$ cat src/rtl/event_decoder_level_0_pkg.sv
// Shared types and constants for the level-0 event decoder.
package event_decoder_level_0_pkg;

  localparam int DIM            = 4;
  localparam int ADDR_W         = 2;
  localparam int EV_W           = 2 * ADDR_W;
  localparam int FIFO_DEPTH_DEF = 4;

  typedef enum logic [1:0] {
    IDLE     = 2'd0,
    CAPTURE  = 2'd1,
    ACK_WAIT = 2'd2
  } state_t;

  // Pixel grid, indexed [row][col]
  typedef logic [DIM-1:0][DIM-1:0] grid_t;

  // One-hot grid with a single bit set at [row][col]
  function automatic grid_t grid_onehot(input logic [ADDR_W-1:0] row,
                                        input logic [ADDR_W-1:0] col);
    grid_t g;
    g           = '0;
    g[row][col] = 1'b1;
    return g;
  endfunction

endpackage

$ cat src/rtl/event_decoder_level_0_if.sv
// Arbiter handshake and buffered event stream of the level-0 decoder.
interface event_decoder_level_0_if;
  import event_decoder_level_0_pkg::*;

  logic              req_i;
  logic [ADDR_W-1:0] x_add_i;
  logic [ADDR_W-1:0] y_add_i;
  logic              ack_o;
  logic              ev_valid_o;
  logic              ev_ready_i;
  logic [ADDR_W-1:0] ev_x_o;
  logic [ADDR_W-1:0] ev_y_o;

  // Decoder side
  modport slave (
    input  req_i, x_add_i, y_add_i, ev_ready_i,
    output ack_o, ev_valid_o, ev_x_o, ev_y_o
  );

  // Arbiter / event consumer side
  modport master (
    output req_i, x_add_i, y_add_i, ev_ready_i,
    input  ack_o, ev_valid_o, ev_x_o, ev_y_o
  );

endinterface

$ cat src/rtl/event_decoder_level_0_event_fifo.sv
// Synchronous FIFO; push is honoured when full if a pop happens in the same cycle.
module event_fifo #(
  parameter int DEPTH = 4,
  parameter int WIDTH = 4
) (
  input  logic             clk_i,
  input  logic             reset_i,
  input  logic             push_i,
  input  logic             pop_i,
  input  logic [WIDTH-1:0] data_i,
  output logic [WIDTH-1:0] data_o,
  output logic             full_o,
  output logic             empty_o
);

  localparam int PTR_W = (DEPTH > 2) ? $clog2(DEPTH) : 1;

  logic [WIDTH-1:0] r_mem [DEPTH];
  logic [PTR_W-1:0] r_wptr;
  logic [PTR_W-1:0] r_rptr;
  logic [PTR_W:0]   r_count;
  logic             w_do_push;
  logic             w_do_pop;

  assign empty_o   = (r_count == (PTR_W + 1)'(0));
  assign full_o    = (r_count == (PTR_W + 1)'(DEPTH));
  assign w_do_pop  = pop_i & ~empty_o;
  assign w_do_push = push_i & (~full_o | w_do_pop);
  // Head entry is masked to zero when empty so outputs read zero after reset
  assign data_o    = empty_o ? {WIDTH{1'b0}} : r_mem[r_rptr];

  // Storage write; contents are don't-care until pointed at by a valid entry
  always_ff @(posedge clk_i) begin
    if (w_do_push) begin
      r_mem[r_wptr] <= data_i;
    end
  end

  // Pointers (depth is a power of two, so they wrap naturally) and occupancy
  always_ff @(posedge clk_i) begin
    if (reset_i) begin
      r_wptr  <= '0;
      r_rptr  <= '0;
      r_count <= '0;
    end else begin
      if (w_do_push) r_wptr <= r_wptr + PTR_W'(1);
      else           r_wptr <= r_wptr;
      if (w_do_pop)  r_rptr <= r_rptr + PTR_W'(1);
      else           r_rptr <= r_rptr;
      case ({w_do_push, w_do_pop})
        2'b10:   r_count <= r_count + (PTR_W + 1)'(1);
        2'b01:   r_count <= r_count - (PTR_W + 1)'(1);
        default: r_count <= r_count;
      endcase
    end
  end

endmodule

$ cat src/rtl/event_decoder_level_0.sv
// Level-0 event decoder: 4-phase arbiter handshake, pixel clear, frame bitmap,
// buffered event stream and saturating event counter.
module event_decoder_level_0
  import event_decoder_level_0_pkg::*;
#(
  parameter int FIFO_DEPTH = FIFO_DEPTH_DEF
) (
  input  logic                          clk_i,
  input  logic                          reset_i,
  event_decoder_level_0_if.slave        bus,
  output grid_t                         clr_o,
  output grid_t                         frame_o,
  input  logic                          frame_rd_i,
  output logic                          fifo_full_o,
  output logic [7:0]                    ev_count_o
);

  state_t            r_state;
  state_t            w_state_nxt;
  logic [ADDR_W-1:0] r_hold_x;
  logic [ADDR_W-1:0] r_hold_y;
  logic              r_ack;
  grid_t             r_clr;
  grid_t             r_frame;
  logic [7:0]        r_count;
  logic              w_accept;
  logic              w_capture;
  logic              w_ack_nxt;
  logic              w_fifo_full;
  logic              w_fifo_empty;
  logic [EV_W-1:0]   w_fifo_dout;

  // State register
  always_ff @(posedge clk_i) begin
    if (reset_i) r_state <= IDLE;
    else         r_state <= w_state_nxt;
  end

  // Next-state logic; a request is only taken when the buffer has room
  always_comb begin
    w_state_nxt = IDLE;
    case (r_state)
      IDLE: begin
        if (bus.req_i && !w_fifo_full) w_state_nxt = CAPTURE;
        else                           w_state_nxt = IDLE;
      end
      CAPTURE: begin
        w_state_nxt = ACK_WAIT;
      end
      ACK_WAIT: begin
        if (bus.req_i) w_state_nxt = ACK_WAIT;
        else           w_state_nxt = IDLE;
      end
      default: begin
        w_state_nxt = IDLE;
      end
    endcase
  end

  // Output decode: accept strobe, capture strobe and next acknowledge value
  always_comb begin
    w_accept  = 1'b0;
    w_capture = 1'b0;
    case (r_state)
      IDLE:     w_accept  = (w_state_nxt == CAPTURE);
      CAPTURE:  w_capture = 1'b1;
      ACK_WAIT: w_capture = 1'b0;
      default:  w_capture = 1'b0;
    endcase
    w_ack_nxt = (w_state_nxt == ACK_WAIT);
  end

  // Holding register, registered ack and one-cycle clear pulse aligned with CAPTURE
  always_ff @(posedge clk_i) begin
    if (reset_i) begin
      r_hold_x <= '0;
      r_hold_y <= '0;
      r_ack    <= 1'b0;
      r_clr    <= '0;
    end else begin
      r_ack <= w_ack_nxt;
      if (w_accept) begin
        r_hold_x <= bus.x_add_i;
        r_hold_y <= bus.y_add_i;
        r_clr    <= grid_onehot(bus.x_add_i, bus.y_add_i);
      end else begin
        r_hold_x <= r_hold_x;
        r_hold_y <= r_hold_y;
        r_clr    <= '0;
      end
    end
  end

  // Frame bitmap; a capture in the same cycle as a read survives the clear
  always_ff @(posedge clk_i) begin
    if (reset_i) begin
      r_frame <= '0;
    end else begin
      r_frame <= (frame_rd_i ? grid_t'('0) : r_frame) |
                 (w_capture ? grid_onehot(r_hold_x, r_hold_y) : grid_t'('0));
    end
  end

  // Saturating accepted-event counter
  always_ff @(posedge clk_i) begin
    if (reset_i)                                 r_count <= 8'd0;
    else if (w_capture && (r_count != 8'd255))   r_count <= r_count + 8'd1;
    else                                         r_count <= r_count;
  end

  event_fifo #(
    .DEPTH (FIFO_DEPTH),
    .WIDTH (EV_W)
  ) u_fifo (
    .clk_i   (clk_i),
    .reset_i (reset_i),
    .push_i  (w_capture),
    .pop_i   (bus.ev_ready_i),
    .data_i  ({r_hold_x, r_hold_y}),
    .data_o  (w_fifo_dout),
    .full_o  (w_fifo_full),
    .empty_o (w_fifo_empty)
  );

  assign bus.ack_o      = r_ack;
  assign bus.ev_valid_o = ~w_fifo_empty;
  assign bus.ev_x_o     = w_fifo_dout[EV_W-1:ADDR_W];
  assign bus.ev_y_o     = w_fifo_dout[ADDR_W-1:0];
  assign clr_o          = r_clr;
  assign frame_o        = r_frame;
  assign fifo_full_o    = w_fifo_full;
  assign ev_count_o     = r_count;

endmodule

$ cat src/flat_wrapper.sv
// flat-port wrapper written by rule: the top's interface ports become plain ports
module event_decoder_level_0_flat import event_decoder_level_0_pkg::*;
#(
  parameter int FIFO_DEPTH = FIFO_DEPTH_DEF
)
  (clk_i, reset_i, clr_o, frame_o, frame_rd_i, fifo_full_o, ev_count_o, bus_req_i, bus_x_add_i, bus_y_add_i, bus_ev_ready_i, bus_ack_o, bus_ev_valid_o, bus_ev_x_o, bus_ev_y_o);
  event_decoder_level_0_if bus_i ();
  input  logic clk_i;
  input  logic reset_i;
  output grid_t clr_o;
  output grid_t frame_o;
  input  logic frame_rd_i;
  output logic fifo_full_o;
  output logic [7:0] ev_count_o;
  input wire logic [$bits(bus_i.req_i)-1:0] bus_req_i;
  input wire logic [$bits(bus_i.x_add_i)-1:0] bus_x_add_i;
  input wire logic [$bits(bus_i.y_add_i)-1:0] bus_y_add_i;
  input wire logic [$bits(bus_i.ev_ready_i)-1:0] bus_ev_ready_i;
  output wire logic [$bits(bus_i.ack_o)-1:0] bus_ack_o;
  output wire logic [$bits(bus_i.ev_valid_o)-1:0] bus_ev_valid_o;
  output wire logic [$bits(bus_i.ev_x_o)-1:0] bus_ev_x_o;
  output wire logic [$bits(bus_i.ev_y_o)-1:0] bus_ev_y_o;
  assign bus_i.req_i = bus_req_i;
  assign bus_i.x_add_i = bus_x_add_i;
  assign bus_i.y_add_i = bus_y_add_i;
  assign bus_i.ev_ready_i = bus_ev_ready_i;
  assign bus_ack_o = bus_i.ack_o;
  assign bus_ev_valid_o = bus_i.ev_valid_o;
  assign bus_ev_x_o = bus_i.ev_x_o;
  assign bus_ev_y_o = bus_i.ev_y_o;
  event_decoder_level_0 #(.FIFO_DEPTH(FIFO_DEPTH)) u_core (.clk_i(clk_i), .reset_i(reset_i), .bus(bus_i), .clr_o(clr_o), .frame_o(frame_o), .frame_rd_i(frame_rd_i), .fifo_full_o(fifo_full_o), .ev_count_o(ev_count_o));
endmodule
$ cat config.mk
export PLATFORM = ihp-sg13g2
export DESIGN_NAME = event_decoder_level_0_flat
export DESIGN_NICKNAME = d
export VERILOG_FILES = /design/src/rtl/event_decoder_level_0_pkg.sv /design/src/rtl/event_decoder_level_0_if.sv /design/src/rtl/event_decoder_level_0_event_fifo.sv /design/src/rtl/event_decoder_level_0.sv /design/src/flat_wrapper.sv
export SDC_FILE = /design/constraint.sdc
export NUM_CORES = 1
export LEC_CHECK = 0
export BUFFER_PORTS_ARGS = -buffer_cell sg13g2_buf_2
export CELL_PAD_IN_SITES_DETAIL_PLACEMENT = 0
export CELL_PAD_IN_SITES_GLOBAL_PLACEMENT = 1
export CORE_MARGIN = 18
export CORE_UTILIZATION = 25
export DETAILED_ROUTE_END_ITERATION = 10
export PLACE_DENSITY = 0.53
export SLEW_MARGIN = 10
export SYNTH_ARGS = -nofsm -noshare
export SYNTH_HDL_FRONTEND = slang
export SYNTH_HIERARCHICAL = 1
export SYNTH_SLANG_ARGS = --single-unit
$ cat constraint.sdc
create_clock -name clk_i -period 1.2 [get_ports clk_i]
set_clock_uncertainty 0.15 [all_clocks]
set_input_delay 0.3 -clock clk_i [delete_from_list [all_inputs] [get_ports clk_i]]
set_output_delay 0.3 -clock clk_i [all_outputs]
set_load 0.05 [all_outputs]
==> metrics.txt, run 1 <==
failing checks max-fanout violations, negative setup slack; diode count 0; TNS Setup -2.11 ns; CTS H-tree depth 4; Area Growth Syn to Fin 44.8%; share of layout cells above drive strength 1 28.8%; hold_buf cts 0; DRT antenna net count 0; initial antenna violation count 0; Cell Area, Synth 5660 um2; total power 6.63 mW; RSZ-0062 raised after global routing yes; final hold violation count 0; Worst Min Path Start bus_y_add_i[1]; sequential area share after synthesis 61.4%; placed cell area 6920 um2; number of setup violations in the final report 23; kind of critical path register to primary output; mux share of post-synthesis cell area 8.46%; Skew-Pair Late Insertion Delay 0.30 ns; largest net degree at the start of global routing 17; most common cell after layout, fill and taps aside tiehi; Post-Route WL 10.8 mm; FF-to-FF setup slack -0.09 ns; Worst Path Max Fanout 4; TritonCTS buffer count 17; number of tapcells 0; vias in the first global route 2511; Post-route DRC 0; worst min path class primary input to register; Placer Congestion 0.474; Yosys cell types 34; Metal2 WL 6.10 mm; # rows 39; #FFs+latches synth 71; Max Used Layer Metal4; Worst R2R End u_core/clr_o[4]$_SDFF_PP0_; ratio of total power to cell area 809 nW/um2; initial DRC count 61; NumNets Final 468; DR WL Metal4 15 um; Min Hold Slack 0.0652 ns; Mean Syn Cell Area 20.5 um2; core box area 22100 um2; post-synthesis simple-gate area fraction 20.0%; Starting Density 25.6%; Hold Path Sink u_core/clr_o[8]$_SDFF_PP0_; Peak VDD IR 19000 uV; max cap viols 0; main combinational cell family by area after synthesis simple AND/OR/NAND/NOR gates; worst slew pin tran 0.256 ns; WHS Path Cells 2; outcome finished with violations; Slew headroom 89.8%; root buf cell buf_8; clock period minus worst slack 1.41 ns; Metal3 routed WL 4.70 mm; GR Overflow Total 0; Vias/cell 5.01; compound-cell area share of the yosys netlist 5.98%; die height 186 um; first-pass GRT wire length 16.7 mm; Mapped Cells 276; IO Pins 56; XOR/XNOR Fraction of Synth Area 1.28%; die width 186 um; CTS Sinks 71; LEAKAGE 922 nW; post-DP HPWL 8.21 mm; commonest non-fill, non-tap cells in the layout 71 x tiehi, 64 x dfrbpq_1, 52 x buf_2; drt wl/cell 22.9 um; CP required 0.75 ns; RR Startpoint u_core/u_fifo/r_count[0]$_SDFFE_PP0P_; CTS tree done; Slew Limit Fails 0; CTS clk-pin slew, worst paths 0.03 ns; Ys Warns 5; Worst EP arrival 0.96 ns; Final period util 118%; Post-Layout Inst Area 8200 um2; Max Clock Freq 708 MHz; PortBufs 55; r2r worst-path depth 9; DIE AREA 34800 um2; Clock Path Buffers 2; Vias 2364; Tot GR Track Use 4.41%; Critical Path End Type primary output; pins over their fanout limit 1; Pre-antenna DRT Iters 4; CP Launch Type register; Worst Slack Setup Final -0.212 ns
[through the flow]
stage / setup WS, ns / util [%] / std cells
finish: -0.212 / 37.0 / 472
global route: -0.266 / 37.0 / 472
CTS: -0.236 / 36.0 / 463
detailed placement: -0.0256 / 31.2 / 427
global placement: -0.0284 / 31.2 / 427
floorplan: -0.181 / - / 345
[cells in the mapped netlist, drive strengths merged]
master	number	share of area (%)
a21o	2	0.48
a21oi	15	2.5
a22oi	14	2.7
and2	4	0.64
and3	2	0.45
and4	1	0.26
buf	9	1.5
dfrbpq	71	61
inv	11	1.1
mux2	18	5.8
mux4	4	2.7
nand2	14	1.9
nand2b	7	1.1
nand3	10	1.6
nand3b	7	1.6
nor2	42	5.4
nor2b	13	2.2
nor3	19	3.9
nor4	2	0.38
o21ai	2	0.32
or3	1	0.22
or4	1	0.26
tiehi	2	0.26
xnor2	2	0.51
xor2	3	0.77
[area by class of cell]
cell class / count / area (um2)
Timing Repair Buffer: 104 / 1160
Clock buffer: 23 / 793
Fill cell: 1416 / 14000
Clock inverter: 9 / 49.0
Tie cell: 71 / 515
Inverter: 11 / 79.8
Multi-Input combinational cell: 183 / 2110
Sequential cell: 71 / 3490
[state kept, by name (all words and copies together) (netlist names), named ones only]
| register | count |
|---|---|
| u_core/r_hold_x | 2 |
| u_core/r_hold_y | 2 |
| u_core/clr_o | 16 |
| u_core/u_fifo/r_rptr | 2 |
| u_core/r_state | 2 |
| u_core/u_fifo/r_count | 3 |
| u_core/u_fifo/r_wptr | 2 |
| u_core/u_fifo/r_mem | 16 |
| u_core/ev_count_o | 8 |
| u_core/frame_o | 16 |
[logic make-up after synthesis]
family / after synthesis
AND/OR/NAND/NOR: 123
buffers and inverters: 20
flip-flops: 71
AO/OA/AOI/OAI: 33
multiplexers: 22
other: 2
XOR/XNOR: 5
[worst max path at each step]
| stage | end | slack, ns | cells past startpoint |
|---|---|---|---|
| 2_1_floorplan | u_core/u_fifo/r_mem[0][2]$_DFFE_PP_ | -0.18 | 7 |
| 3_3_place_gp | bus_ev_y_o[0] | -0.03 | 3 |
| 3_5_place_dp | bus_ev_y_o[0] | -0.03 | 3 |
| 6_report | bus_ev_y_o[0] | -0.21 | 3 |
| 5_1_grt | bus_ev_x_o[1] | -0.27 | 3 |
| 4_1_cts | bus_ev_y_o[0] | -0.24 | 3 |
[worst max-delay path, cell delays in order, from the launching register on]
cell,delay (ns)
dfrbpq_2,0.24
mux4_1,0.24
nor2b_2,0.09
buf_8,0.09
[report_power, final]
part / total, mW / internal (mW) / switching (mW)
combinational: 0.345 / 0.168 / 0.177
sequential: 3.35 / 3.32 / 0.0367
clock: 2.93 / 2.07 / 0.862
[timing repair]
| item | 4_1_cts | 5_1_grt |
|---|---|---|
| setup endpoints to repair | 9 | 52 |
| setup buffers | 4 | 9 |
| pin swaps | 3 | 17 |
| gates resized for setup | 28 | 29 |
[layer usage]
layer / track usage (%) / vias to the layer above
Metal1: - / 1335
Metal2: 10.7 / 1026
Metal3: 7.27 / 3
Metal4: 0 / 0
Metal5: 0 / -
No activity file was read; power rests on OpenSTA's default activity.
==> run 2: changes to the inputs <==
Settings changed: ABC_AREA from default to 1, ABC_CLOCK_PERIOD_IN_PS from default to 1200, CTS_BUF_LIST from default to sg13g2_buf_16, PLACE_DENSITY 0.53 to 0.54.
==> metrics.txt, run 2 <==
Post-route DRC 0; core box area 22300 um2; final hold violation count 0; kind of critical path register to primary output; failing checks max-fanout violations, negative setup slack; GR Overflow Total 0; #FFs+latches synth 71; commonest non-fill, non-tap cells in the layout 71 x tiehi, 61 x buf_2, 61 x dfrbpq_1; crit path buf inv count 2; fill count 1458; top cell type's share of synthesized area 60.5%; Peak VDD IR 21200 uV; TNS Setup -0.605 ns; post-DP HPWL 8.61 mm; synth top area cells dfrbpq_1 61%, nand2_1 6.6%, nor2_1 5.3%; DIE AREA 35200 um2; Worst Path Max Fanout 7; most frequent cell after synthesis dfrbpq_1; CTS tree done; Starting Density 25.8%; root buf cell buf_16; largest net degree at the start of global routing 17; Yosys cell types 24; Worst R2R End u_core/clr_o[0]$_SDFF_PP0_; PortBufs 55; Final period util 108%; Pre-antenna DRT Iters 4; Max Clock Freq 770 MHz; IO Pins 56; number of setup violations in the final report 24; Vias/cell 4.83; die height 188 um; Critical Path End Type primary output; drt wl/cell 20.9 um; Worst Slack Setup Final -0.0991 ns; RSZ-0062 raised after global routing yes; WHS Path Cells 2; FF-to-FF setup slack -0.02 ns; # rows 39; worst min path class register to register; Tot GR Track Use 4.50%; hold_buf cts 0; CTS H-tree depth 4; area leader, netlist dfrbpq_1; Ys Warns 5; highest-delay cell along the critical path dfrbpq_2; Hold Path Sink u_core/u_fifo/r_mem[0][1]$_DFFE_PP_; Worst Min Path Start u_core/u_fifo/r_mem[0][1]$_DFFE_PP_; setup slack after placement -0.0674 ns; multi-input logic area 2110 um2; outcome finished with violations; Vias 2648; TritonCTS buffer count 17; share of layout cells above drive strength 1 30.8%; ratio of total power to cell area 867 nW/um2; initial DRC count 45; Placer Congestion 0.504; Mean Syn Cell Area 16.7 um2; worst slew pin tran 0.203 ns; Slew Limit Fails 0; cell count along the critical path 5; Most used DFF post-synth dfrbpq_1; worst stage delay on the critical path 0.23 ns; r2r worst-path depth 9; RR Startpoint u_core/u_fifo/r_count[1]$_SDFFE_PP0P_; Area Growth Syn to Fin 45.4%; register area 3500 um2; critical-path cell list buf_8, a21oi_2, o21ai_1, a21oi_2, buf_8; Cell Area, Synth 5750 um2; LEAKAGE 912 nW; CTS Sinks 71; diode count 0; initial antenna violation count 0; pins over their fanout limit 1; Slew headroom 91.9%; number of tapcells 0; CP Launch Type register; most common cell after layout, fill and taps aside tiehi; CP required 0.75 ns; vias in the first global route 2797; clock period minus worst slack 1.30 ns; Post-Route WL 11.5 mm; Worst EP arrival 0.85 ns; Clock Path Buffers 2; max cap viols 0; Mapped Cells 344; Skew-Pair Late Insertion Delay 0.22 ns; DRT antenna net count 0; most frequent cells after synthesis 71 x dfrbpq_1, 52 x nand2_1, 43 x inv_1, 42 x nor2_1, 30 x a21oi_1; CP delay by family, top flip-flops; CTS clk-pin slew, worst paths 0.02 ns; first-pass GRT wire length 17.4 mm; die width 188 um; sequential area share after synthesis 60.5%; NumNets Final 544
-- run 2: changes by cell type in the layout (fill, tap and decap cells not counted), sizes merged, moves of 9 or more --
cell	delta
nand2	+45
a21oi	+15
nor2b	-9
o21ai	+26
inv	+39
mux2	-17
-- run 2: metrics by stage --
stage / hold slack, ns / power [mW] / util, % / std cells / cell area, um2
3_5_place_dp: 0.135 / 4.15 / 31.3 / 492 / 6970
4_1_cts: 0.135 / 7.26 / 35.9 / 528 / 8000
6_report: 0.137 / 7.24 / 37.5 / 548 / 8350
2_1_floorplan: 0.118 / 3.95 / - / 413 / 6310
5_1_grt: 0.134 / 7.51 / 37.5 / 548 / 8350
3_3_place_gp: 0.132 / 4.15 / 31.3 / 492 / 6970
-- run 2: where the power goes --
part	total [mW]	internal [mW]	switching, mW
combinational	0.792	0.325	0.467
sequential	3.51	3.43	0.0732
clock	2.94	2.08	0.866
-- run 2: logic make-up (layout without fill, tap and decap cells) --
family | Yosys count | in the layout | synth area share [%]
mux | 1 | 1 | 0.316
other cells | 2 | 71 | 0.253
buf+inv | 54 | 189 | 6.09
xor+xnor | 4 | 4 | 1.01
compound gates | 70 | 70 | 11.6
flops | 71 | 71 | 60.5
simple gates | 142 | 142 | 20.2
-- run 2: layout make-up --
type                       instances  area share, %
inverter                          44           3.08
timing repair buffer             113           13.4
tie                               71           6.17
clock buffer                      17           9.23
multi-input combinational        217           25.2
clock inverter                    15          0.977
sequential                        71           41.9
-- run 2: worst max path at each step --
stage / startpoint / end
6_report: register / bus_ev_y_o[1]
5_1_grt: register / bus_ev_y_o[1]
4_1_cts: register / bus_ev_x_o[1]
3_5_place_dp: bus_ev_ready_i / u_core/u_fifo/r_mem[2][2]$_DFFE_PP_
3_3_place_gp: bus_ev_ready_i / u_core/u_fifo/r_mem[2][2]$_DFFE_PP_
2_1_floorplan: u_core/ev_count_o[1]$_SDFFE_PP0P_ / u_core/ev_count_o[4]$_SDFFE_PP0P_
-- run 2: tightest hold or removal path, stage by stage (launching register included) --
cell	delay (ns)
dfrbpq_1	0.17
nand2_1	0.04
o21ai_1	0.04
-- run 2: per-layer routing --
| metal | GRT usage, % | wire (um) | part of all wire (%) |
|---|---|---|---|
| Metal5 | 0 | 0 | 0 |
| Metal3 | 7.83 | 5500 | 48 |
| Metal4 | 0 | 57 | 0.50 |
| Metal2 | 10.4 | 5920 | 52 |
-- run 2: repair_timing --
| action | CTS | global route |
|---|---|---|
| pin swaps | 12 | 19 |
| gates resized for setup | 24 | 51 |
| gates cloned | 0 | 0 |
| setup endpoints to repair | 7 | 62 |
| setup buffers | 4 | 20 |
==> run 3: changes to the inputs <==
Settings changed: ABC_CLOCK_PERIOD_IN_PS 1200 to 1450, PLACE_DENSITY 0.54 to 0.52.
Clock period 1.2 ns to 1.45 ns, I/O delays scaled along.
==> metrics.txt, run 3 (same netlist as run 2, synthesis figures left out) <==
Hold Path Sink u_core/u_fifo/r_mem[2][1]$_DFFE_PP_; Skew-Pair Late Insertion Delay 0.21 ns; setup slack after placement 0.0691 ns; first-pass GRT wire length 17.6 mm; kind of critical path register to primary output; Area Growth Syn to Fin 36.3%; DRT antenna net count 0; worst slew pin tran 0.242 ns; Worst Slack Setup Final 0.0487 ns; max cap viols 0; register area 3480 um2; largest net degree at the start of global routing 17; WHS Path Cells 2; Slew headroom 90.3%; share of layout cells above drive strength 1 20.2%; most common cell after layout, fill and taps aside tiehi; drt wl/cell 21.8 um; final core occ 35.1%; Placer Congestion 0.511; post-DP HPWL 8.64 mm; r2r worst-path depth 7; core box area 22300 um2; Pre-antenna DRT Iters 5; CTS tree done; FF-to-FF setup slack 0.16 ns; initial DRC count 85; multi-input logic area 1930 um2; Vias 2546; Post-route DRC 0; outcome finished with violations; diode count 0; LEAKAGE 938 nW; IO Pins 56; DIE AREA 35200 um2; ratio of total power to cell area 750 nW/um2; vias in the first global route 2733; CTS H-tree depth 4; failing checks max-fanout violations; die width 188 um; Worst Min Path Start u_core/u_fifo/r_mem[2][1]$_DFFE_PP_; TNS Setup 0 ns; Final period util 96.6%; die height 188 um; Tot GR Track Use 4.47%; worst min path class register to register; Critical Path End Type primary output; TritonCTS buffer count 17; CTS Sinks 71; Max Clock Freq 714 MHz; # rows 39; total power 5.88 mW; CP Launch Type register; pins over their fanout limit 1; PortBufs 55; Clock Path Buffers 2; initial antenna violation count 0; commonest non-fill, non-tap cells in the layout 71 x tiehi, 69 x dfrbpq_1, 55 x buf_2; Peak VDD IR 4760 uV; Post-Route WL 11.2 mm; fill count 1482; Worst Path Max Fanout 8; Vias/cell 4.95; root buf cell buf_16; number of tapcells 0; Slew Limit Fails 0; RSZ-0062 raised after global routing yes; Worst EP arrival 0.89 ns; Worst R2R End u_core/frame_o[3]$_SDFF_PP0_; clock period minus worst slack 1.40 ns; RR Startpoint u_core/r_state[0]$_SDFF_PP0_; hold_buf cts 0; GR Overflow Total 0; NumNets Final 516; final hold violation count 0; number of setup violations in the final report 0; Starting Density 25.8%; CP required 0.94 ns; CTS clk-pin slew, worst paths 0.02 ns
[run 3: changes by cell type in the layout (fill, tap and decap cells not counted), moves of 8 or more]
cell	delta
nor2_2	-22
dfrbpq_2	-8
nand2_1	+9
dfrbpq_1	+8
nor2_1	+22
nand2_2	-9
buf_1	-17
[run 3: worst max-delay path by stage]
stage,end,start,cells after the start
6_report,bus_ev_x_o[0],register,5
5_1_grt,bus_ev_y_o[1],register,5
4_1_cts,bus_ev_x_o[1],register,5
3_5_place_dp,u_core/clr_o[5]$_SDFF_PP0_,bus_req_i,5
3_3_place_gp,u_core/clr_o[6]$_SDFF_PP0_,bus_req_i,5
2_1_floorplan,u_core/u_fifo/r_count[2]$_SDFFE_PP0P_,u_core/r_state[1]$_SDFF_PP0_,9
[run 3: report_power, final]
group	internal [mW]	total (mW)	switching (mW)
clock network	1.71	2.40	0.690
registers	2.84	2.90	0.0600
logic	0.222	0.583	0.362
total	4.76	5.88	1.11
[run 3: layout make-up]
cell class                 instances  share of cell area, %
multi-input combinational        217                   24.7
clock buffer                      17                   9.84
clock inverter                     9                  0.625
tie                               71                   6.58
sequential                        71                   44.5
inverter                          44                   3.15
timing repair buffer              85                   10.7
[run 3: metal layers]
metal,routed length (um),vias up,part of all wire [%],global-route usage (%)
Metal5,0,-,0,0
Metal1,-,1437,-,-
Metal4,111,0,0.99,0
Metal3,5390,11,48,7.94
Metal2,5680,1098,51,10.2
[run 3: metrics by stage]
stage	hold WS [ns]	std cells	area, um2
2_1_floorplan	0.118	413	6250
3_3_place_gp	0.133	479	6820
3_5_place_dp	0.134	479	6820
4_1_cts	0.144	506	7730
5_1_grt	0.159	514	7830
6_report	0.141	514	7830
[run 3: worst max-delay path, cell delays in order, from the launching register on]
cell	delay, ns
dfrbpq_2	0.20
buf_8	0.09
buf_2	0.07
o21ai_1	0.11
a21oi_2	0.09
buf_8	0.10
[run 3: timing repair]
action / in CTS / in global routing
setup endpoints to repair: 5 / 10
pin swaps: 1 / 9
gates resized for setup: 13 / 6
setup buffers: 1 / 8
